[config.mk]
export PLATFORM = ihp-sg13g2
export DESIGN_NAME = tone_meter
export DESIGN_NICKNAME = d
export VERILOG_FILES = /design/src/rtl/tone_meter.sv
export SDC_FILE = /design/constraint.sdc
export NUM_CORES = 1
export LEC_CHECK = 0
export ABC_AREA = 1
export BUFFER_PORTS_ARGS = -buffer_cell sg13g2_buf_1
export CORE_MARGIN = 24
export CORE_UTILIZATION = 50
export CTS_CLUSTER_DIAMETER = 150
export CTS_CLUSTER_SIZE = 4
export DETAILED_ROUTE_END_ITERATION = 10
export HOLD_SLACK_MARGIN = 0.08
export PLACE_DENSITY = 0.8
export SLEW_MARGIN = 10
export SYNTH_ARGS = -nofsm -noshare
export SYNTH_HDL_FRONTEND = slang
export SYNTH_SLANG_ARGS = --single-unit
[constraint.sdc]
create_clock -name clk_i -period 2.45 [get_ports clk_i]
set_input_delay 0.49 -clock clk_i [delete_from_list [all_inputs] [get_ports clk_i]]
set_output_delay 0.49 -clock clk_i [all_outputs]
set_load 0.05 [all_outputs]
[src/rtl/tone_meter.sv]
`default_nettype none
// ============================================================================
// tone_meter : measures tone period and per-period signed peaks from a stream
//              of audio samples using hysteresis-qualified rising crossings.
// Revision   : 1.0
// ============================================================================
module tone_meter #(
    parameter int DATA_WD   = 24,
    parameter bit SIGNED_IN = 1'b0,
    parameter int HYST      = 256,
    parameter int CNT_WD    = 16
) (
    input  logic               clk_i,
    input  logic               rst_ni,
    input  logic [DATA_WD-1:0] sample_i,
    input  logic               sample_valid_i,
    output logic [CNT_WD-1:0]  period_o,
    output logic [DATA_WD-1:0] max_o,
    output logic [DATA_WD-1:0] min_o,
    output logic               meas_valid_o,
    output logic               locked_o,
    output logic               no_signal_o
);

    typedef enum logic [1:0] {
        SEEK_LOW  = 2'd0,
        SEEK_HIGH = 2'd1,
        MEAS_LOW  = 2'd2,
        MEAS_HIGH = 2'd3
    } state_t;

    localparam logic signed [DATA_WD-1:0] HYST_POS = DATA_WD'(HYST);
    localparam logic signed [DATA_WD-1:0] HYST_NEG = -HYST_POS;

    state_t                      state;
    state_t                      state_nxt;
    logic signed [DATA_WD-1:0]   s;
    logic signed [DATA_WD-1:0]   acc_max;
    logic signed [DATA_WD-1:0]   acc_min;
    logic        [CNT_WD-1:0]    cnt;
    logic                        is_low;
    logic                        is_high;
    logic                        first_cross;
    logic                        meas;
    logic                        timeout;

    // Offset binary becomes two's complement by flipping the MSB.
    assign s       = SIGNED_IN ? sample_i : {~sample_i[DATA_WD-1], sample_i[DATA_WD-2:0]};
    assign is_low  = (s <= HYST_NEG);
    assign is_high = (s >= HYST_POS);

    always_ff @(posedge clk_i or negedge rst_ni) begin
        if (!rst_ni) begin
            state <= SEEK_LOW;
        end else begin
            state <= state_nxt;
        end
    end

    always_comb begin
        state_nxt   = state;
        first_cross = 1'b0;
        meas        = 1'b0;
        timeout     = 1'b0;
        if (sample_valid_i) begin
            case (state)
                SEEK_LOW:  if (is_low) state_nxt = SEEK_HIGH;
                SEEK_HIGH: begin
                    if (is_high) begin
                        first_cross = 1'b1;
                        state_nxt   = MEAS_LOW;
                    end
                end
                MEAS_LOW:  if (is_low) state_nxt = MEAS_HIGH;
                MEAS_HIGH: begin
                    if (is_high) begin
                        meas      = 1'b1;
                        state_nxt = MEAS_LOW;
                    end
                end
                default:   state_nxt = SEEK_LOW;
            endcase
            // A saturated counter with no crossing on this sample means the tone is gone.
            if (!first_cross && !meas && (&cnt)) begin
                timeout   = 1'b1;
                state_nxt = SEEK_LOW;
            end
        end
    end

    always_ff @(posedge clk_i or negedge rst_ni) begin
        if (!rst_ni) begin
            cnt          <= '0;
            acc_max      <= '0;
            acc_min      <= '0;
            period_o     <= '0;
            max_o        <= '0;
            min_o        <= '0;
            meas_valid_o <= 1'b0;
            locked_o     <= 1'b0;
            no_signal_o  <= 1'b0;
        end else begin
            meas_valid_o <= meas;
            if (sample_valid_i) begin
                if (first_cross || meas) begin
                    cnt     <= '0;
                    acc_max <= s;
                    acc_min <= s;
                end else begin
                    cnt <= timeout ? '0 : cnt + 1'b1;
                    if (s > acc_max) acc_max <= s;
                    if (s < acc_min) acc_min <= s;
                end
                if (meas) begin
                    period_o    <= cnt + 1'b1;
                    max_o       <= acc_max;
                    min_o       <= acc_min;
                    locked_o    <= 1'b1;
                    no_signal_o <= 1'b0;
                end
                if (timeout) begin
                    locked_o    <= 1'b0;
                    no_signal_o <= 1'b1;
                end
            end
        end
    end

endmodule
`default_nettype wire

==> results.toml, run 1 <==
[routing]
wl_metal4_mm = 1.00
via_per_inst = 5.98
wirelength_mm = 23.8
drtIter0Drc = 287
wl_metal2_mm = 12.3
ant_nets = 0
wl_per_cell_microns = 25.7
dr_wl_metal3_mm = 10.5
vias = 5544
firstDrtPassIters = 4
remaining_drc_errors = 0

[clocking]
clock_sinks = 133
hold_buffers = 0
post-cts-setup-buffer-count = 0
cts_htree_levels = 5
numCtsBuffers = 49
clk_pin_slew_ns = 0.02
clk_latency_ns = 0.39
clockRootBuffer = "buf_8"
cts_max_path_buffers = 3
cts_tree = "done"
ctsResizeCount = 0

[placement]
port_buffers = 93
place_area_sq_mm = 0.0127
dp_hpwl_mm = 18.5
gp_congestion = 0.525

[sta]
setup-violations-final = 0
worstMarginPinSlew_ns = 0.296
hold_viol_final = 0
finClkSkew_ns = 0.0223
fin_crit_sh_pct = 78.7
clock.fmax_mhz = 519
timing.setup.tns_ns = 0
drv_fanout = 1
slew_headroom_pct = 88.2
finalCriticalPeriod_ns = 1.93
finalMaxSlewViolations = 0
rsz0062_at_grt = "no"

[hold_path]
holdPathStages = 2
holdPathEnd = "acc_min[6]"
worstHoldStart = "acc_min[6]"
hold_path_class = "reg2reg"

[power]
leakagePower_nw = 657
ir_drop_v = 0.0112
power.density_mw_per_mm2 = 694

[synthesis]
synth-compound-area-share_pct = 8.39
syn_area_sq_mm = 0.0118
synthXorXnorAreaFrac_pct = 2.33
ys.flop_type = "dfrbpq_1"
seq_area_frac_synth_pct = 55.1
synth_cell_types = 24
netlist_instances = 755
synth_seq_cells = 133
yosysTopAreaCellShare_pct = 55.1
yosysWarningCount = 1
netlist_top_cells_count = "160 x nand2_1, 133 x dfrbpq_1, 87 x inv_1, 80 x nor2_1, 54 x nand3_1"
synth_simple_gate_area_share_pct = 23.4
yosysTopAreaCell = "dfrbpq_1"
syn_nets = 782
syn_area_per_cell_sq_um = 15.7
synth_comb_area_leader = "simple AND/OR/NAND/NOR gates"
synth.most_common_cell = "nand2_1"
synth_top_cells_by_area = "dfrbpq_1 55%, nand2_1 9.8%, nor2_1 4.9%"
yosys-mux-area-fraction_pct = 4.14

[worst_setup_path]
path_class = "reg2reg"
timing.rr.end = "locked_o"
cp_max_fo = 5
worstPathRequired_ns = 2.69
r2r_start = "cnt[0]"
arrival_ns = 2.17
cp-end-kind = "register"
reg2reg_depth = 15
reg2reg_setup_slack_ns = 0.52
worst_setup_path_start_kind = "register"

[final_layout]
drive_above_1_share_pct = 7.44
n_antenna_cell = 0
finalInstanceArea_sq_mm = 0.0142
synthToLayoutAreaGrowth_pct = 20.2
nNetsFinal = 951

[global_route]
grt_first_pass_wirelength_mm = 37.5
grt_max_degree = 17
antenna_found_initial = 0
grt-ovfl-total = 0
grt_pass1_vias = 5557
track_usage_pct = 7.85

[job]
drv_cap = 0

[floorplan]
die_h_microns = 202
nWellTaps = 0
core_region_area_sq_mm = 0.0232
rows = 40
die_area_sq_mm = 0.0407
num_io_pins = 94
die_w_microns = 202
start_util_pct = 50.9

[run_status]
status = "finished, violations left"
violations = "max-fanout violations"
-- worst max path at each step --
stage	end	cells after the start	slack [ns]	from
3_5_place_dp	acc_min[22]	22	0.20	sample_i[2]
5_1_grt	locked_o	15	0.29	cnt[0]
4_1_cts	locked_o	15	0.51	cnt[0]
2_1_floorplan	max_o[2]	13	0.65	sample_i[17]
3_3_place_gp	acc_min[13]	22	0.24	sample_i[2]
6_report	locked_o	15	0.52	cnt[0]
-- layer usage --
layer	global-route usage, %	share of wire [%]
Metal5	0	0.20
Metal2	19.4	51
Metal4	0.0531	4.2
Metal3	12.7	44
-- worst max-delay path, cell delays in order, from the launching register on --
cell and delay (ns):
dfrbpq_1 0.23, nand2_2 0.09, nor2_2 0.08, nand2_2 0.07
nor2_2 0.08, nand2_2 0.08, nor2_2 0.09, nand2_2 0.07
nor2_2 0.08, nand2_2 0.07, nor2_2 0.08, nand2_2 0.09
nor3_2 0.15, nand3_1 0.25, nor2_1 0.17, o21ai_1 0.10
-- kinds of logic (layout without fill, tap and decap cells) --
kind of cell | after synthesis | after routing
simple gates | 345 | 345
flops | 133 | 133
buf+inv | 127 | 299
compound gates | 104 | 104
mux | 27 | 27
xor+xnor | 19 | 19
-- layout by cell type, fill, tap and decap left out --
| cell | n |
|---|---|
| nand2_2 | 9 |
| nand2b_1 | 2 |
| nor3_2 | 1 |
| inv_1 | 92 |
| buf_2 | 4 |
| nor2_1 | 80 |
| o21ai_1 | 30 |
| dfrbpq_1 | 133 |
| nor2_2 | 5 |
| mux2_1 | 27 |
| nor4_1 | 10 |
| a22oi_1 | 22 |
| buf_16 | 16 |
| buf_1 | 154 |
| and3_1 | 2 |
| a21o_1 | 1 |
| xnor2_1 | 17 |
| buf_8 | 33 |
| a21oi_2 | 1 |
| nand3_1 | 54 |
| a21oi_1 | 50 |
| nand4_1 | 10 |
| nor3_1 | 6 |
| nand2_1 | 160 |
| xor2_1 | 2 |
| nor2b_1 | 6 |
-- metrics by stage --
stage	util [%]	worst slack [ns]	power (mW)	hold WS, ns	std cells
2_1_floorplan	-	0.653	6.38	0.266	755
3_3_place_gp	54.6	0.240	7.09	0.276	873
3_5_place_dp	54.6	0.199	7.16	0.278	873
4_1_cts	61.2	0.506	9.91	0.286	927
5_1_grt	61.2	0.291	10.3	0.297	927
6_report	61.2	0.523	9.86	0.288	927
-- area by class of cell --
| class | count | area (sq um) |
|---|---|---|
| fill | 1182 | 9020 |
| clock buffer | 49 | 1500 |
| clock inverter | 5 | 27.2 |
| inverter | 87 | 474 |
| sequential | 133 | 6520 |
| timing repair buffer | 158 | 1150 |
| multi-input combinational | 495 | 4530 |
-- flip-flops by register name, indices dropped and copies added (netlist names) --
signal and cells:
acc_max 24, acc_min 24, max_o 24, min_o 24
cnt 16, period_o 16, state 2, locked_o 1
meas_valid_o 1, no_signal_o 1
-- report_power, final --
part | internal [mW] | switching (mW)
sequential | 4.21 | 0.406
clock | 1.94 | 0.792
combinational | 0.734 | 1.78
total | 6.88 | 2.98
Note: power is estimated with default switching activity, not from simulation.
==> run 2, diff against run 1 <==
--- a/config.mk
+++ b/config.mk
@@ -5,7 +5,7 @@
 export SDC_FILE = /design/constraint.sdc
 export NUM_CORES = 1
 export LEC_CHECK = 0
-export ABC_AREA = 1
+export ABC_AREA = 0
 export BUFFER_PORTS_ARGS = -buffer_cell sg13g2_buf_1
 export CORE_MARGIN = 24
 export CORE_UTILIZATION = 50
@@ -13,7 +13,7 @@
 export CTS_CLUSTER_SIZE = 4
 export DETAILED_ROUTE_END_ITERATION = 10
 export HOLD_SLACK_MARGIN = 0.08
-export PLACE_DENSITY = 0.8
+export PLACE_DENSITY = 0.82
 export SLEW_MARGIN = 10
 export SYNTH_ARGS = -nofsm -noshare
 export SYNTH_HDL_FRONTEND = slang
==> constraint.sdc (replaced) <==
create_clock -name clk_i -period 1.7 [get_ports clk_i]
set_input_delay 0.34 -clock clk_i [delete_from_list [all_inputs] [get_ports clk_i]]
set_output_delay 0.34 -clock clk_i [all_outputs]
set_load 0.05 [all_outputs]
==> run 2 against run 1 <==
  * The run ends with max-fanout violations, negative setup slack unresolved
  * Total power is 43% higher
  * Synthesized cell count is 11% lower
  * Via count is 1.6% lower
  * Worst hold slack worse by 0.068 ns
  * Critical path type unchanged
  * Flip-flop and latch count stayed put
  * Critical path depth is 5 lower
  * Routed wire length is 3.2% higher
  * Clock power is 45% higher
  * Count of clock-buffer cells in the layout is 1 higher
  * Clock skew is 0.013 ns lower
  * Non-clock buffer count is 93 higher
  * Maximum frequency is 12% higher
==> results.toml, run 2 <==
[final_layout]
nNetsFinal = 938
final_cell_mix = "212 x buf_1, 126 x dfrbpq_1, 86 x mux2_1"
final_common_cell = "buf_1"
n_antenna_cell = 0
drive_above_1_share_pct = 11.8
synthToLayoutAreaGrowth_pct = 24.5
final_util_pct = 63.4

[routing]
remaining_drc_errors = 0
wl_per_cell_microns = 26.9
ant_nets = 0
wirelength_mm = 24.6
vias = 5458
firstDrtPassIters = 4
via_per_inst = 5.97
drtIter0Drc = 349

[sta]
setup_ws_ns = -0.0257
drv_fanout = 1
finalCriticalPeriod_ns = 1.73
slew_headroom_pct = 89.1
clock.fmax_mhz = 579
rsz0062_at_grt = "yes"
setup-violations-final = 19
timing.setup.tns_ns = -0.238
finClkSkew_ns = 0.00905
hold_viol_final = 0
worstMarginPinSlew_ns = 0.273
finalMaxSlewViolations = 0
fin_crit_sh_pct = 102

[clocking]
clk_pin_slew_ns = 0.03
numCtsBuffers = 49
clock_sinks = 133
clk_latency_ns = 0.37
cts_htree_levels = 5
clockRootBuffer = "buf_8"
cts_max_path_buffers = 3
cts_tree = "done"

[synthesis]
synth_simple_gate_area_share_pct = 15.3
synthXorXnorAreaFrac_pct = 4.07
synth_seq_cells = 133
syn_nets = 696
synth_comb_area_leader = "simple AND/OR/NAND/NOR gates"
yosys-mux-area-fraction_pct = 12.5
syn_area_per_cell_sq_um = 18.6
syn_area_sq_mm = 0.0125
yosysTopAreaCellShare_pct = 52.2
synth-compound-area-share_pct = 8.83
ys.flop_type = "dfrbpq_1"
synth_cell_types = 32
synth_top_cells_by_area = "dfrbpq_1 52%, mux2_1 13%, o21ai_1 5.1%"
yosysWarningCount = 1
netlist_instances = 669
yosysTopAreaCell = "dfrbpq_1"
netlist_top_cells_count = "133 x dfrbpq_1, 86 x mux2_1, 70 x o21ai_1, 59 x nand2_1, 43 x nand2b_1"
synth.most_common_cell = "dfrbpq_1"
seq_area_frac_synth_pct = 52.2

[worst_setup_path]
worstPathRequired_ns = 1.95
cp-end-kind = "register"
r2r_start = "acc_max[9]"
critPathLaunch = "acc_max[9]"
worst_setup_path_start_kind = "register"
arrival_ns = 1.97
path_class = "reg2reg"
cp_max_fo = 8

[hold_path]
hold_path_class = "in2reg"
worstHoldStart = "sample_i[6]"

[placement]
gp_congestion = 0.547
dp_hpwl_mm = 18.6
port_buffers = 93

[floorplan]
die_area_sq_mm = 0.0424
start_util_pct = 51.0
rows = 41
core_region_area_sq_mm = 0.0245
die_h_microns = 206
num_io_pins = 94
die_w_microns = 206
nWellTaps = 0

[global_route]
grt_first_pass_wirelength_mm = 37.9
grt_pass1_vias = 5559
antenna_found_initial = 0
track_usage_pct = 7.80
grt_max_degree = 17
grt-ovfl-total = 0

[job]
drv_cap = 0

[run_status]
status = "finished, violations left"
violations = "max-fanout violations, negative setup slack"

[power]
leakagePower_nw = 689
power.density_mw_per_mm2 = 905
ir_drop_v = 0.0120
==> run 2: cell count changes after synthesis, sizes merged, moves of 12 or more <==
cell	before	now
inv	87	29
a21oi	51	23
buf	40	60
nor2	85	18
nand2	169	60
nand3	54	12
a22oi	22	6
o21ai	30	70
nand2b	2	43
mux2	27	86
nor2b	6	18
==> run 2: layout make-up <==
cell class                 count  area, sq um
clock buffer                  50         1510
clock inverter                 5         27.2
fill                        1155         8950
inverter                      29          158
multi-input combinational    447         5140
sequential                   133         6530
timing repair buffer         251         2160
==> run 2: cell families (layout without fill, tap and decap cells) <==
kind of cell / after synthesis / after routing
simple gates: 213 / 213
flops: 133 / 133
compound gates: 113 / 113
buf+inv: 89 / 335
mux: 86 / 86
xor+xnor: 35 / 35
==> run 2: layer usage <==
| metal | part of all wire [%] | routed length, microns | global-route usage [%] | vias to the layer above |
|---|---|---|---|---|
| Metal1 | - | - | - | 2894 |
| Metal2 | 53 | 12900 | 19.3 | 2459 |
| Metal3 | 45 | 11100 | 12.6 | 103 |
| Metal4 | 2.3 | 577 | 0.0419 | 2 |
| Metal5 | 0.033 | 8 | 0 | - |
==> run 2: timing repair <==
action / in CTS / in global routing
setup endpoints to repair: 6 / 45
hold buffers: 0 / 0
resized for setup: 1 / 17
pin swaps: 2 / 15
setup buffers: 0 / 5
==> run 2: final timing paths <==
check | end | slack [ns] | cells past startpoint
setup / recovery | acc_max[19] | -0.03 | 10
hold / removal | acc_min[6] | 0.22 | 2
setup reg to reg | acc_max[19] | -0.03 | 10
hold reg to reg | period_o[10] | 0.28 | 2
max in group asynchronous | period_o[10] | 0.90 | 3
min in group asynchronous | acc_max[4] | 0.37 | 1
==> run 2: critical path: stages (launching register included) <==
cell	delay (ns)
dfrbpq_2	0.18
nor2b_2	0.09
or4_1	0.23
nor4_2	0.19
o21ai_1	0.14
a21oi_1	0.13
nor3_2	0.07
o21ai_1	0.18
buf_1	0.13
buf_8	0.10
mux2_1	0.16
==> run 2: per-stage QoR <==
stage | setup slack (ns) | std cells | hold slack [ns] | power, mW | area, sq um
2_1_floorplan | 0.00119 | 669 | 0.276 | 8.98 | 12500
3_3_place_gp | -0.194 | 855 | 0.271 | 9.95 | 13800
3_5_place_dp | -0.210 | 855 | 0.277 | 10.0 | 13800
4_1_cts | -0.00390 | 910 | 0.189 | 14.0 | 15400
5_1_grt | -0.125 | 915 | 0.218 | 14.6 | 15500
6_report | -0.0257 | 915 | 0.220 | 14.1 | 15500
==> run 2: power breakdown <==
group	total [mW]	switching (mW)	internal, mW
Sequential	6.48	0.630	5.85
Clock	3.95	1.15	2.80
Combinational	3.62	2.12	1.50
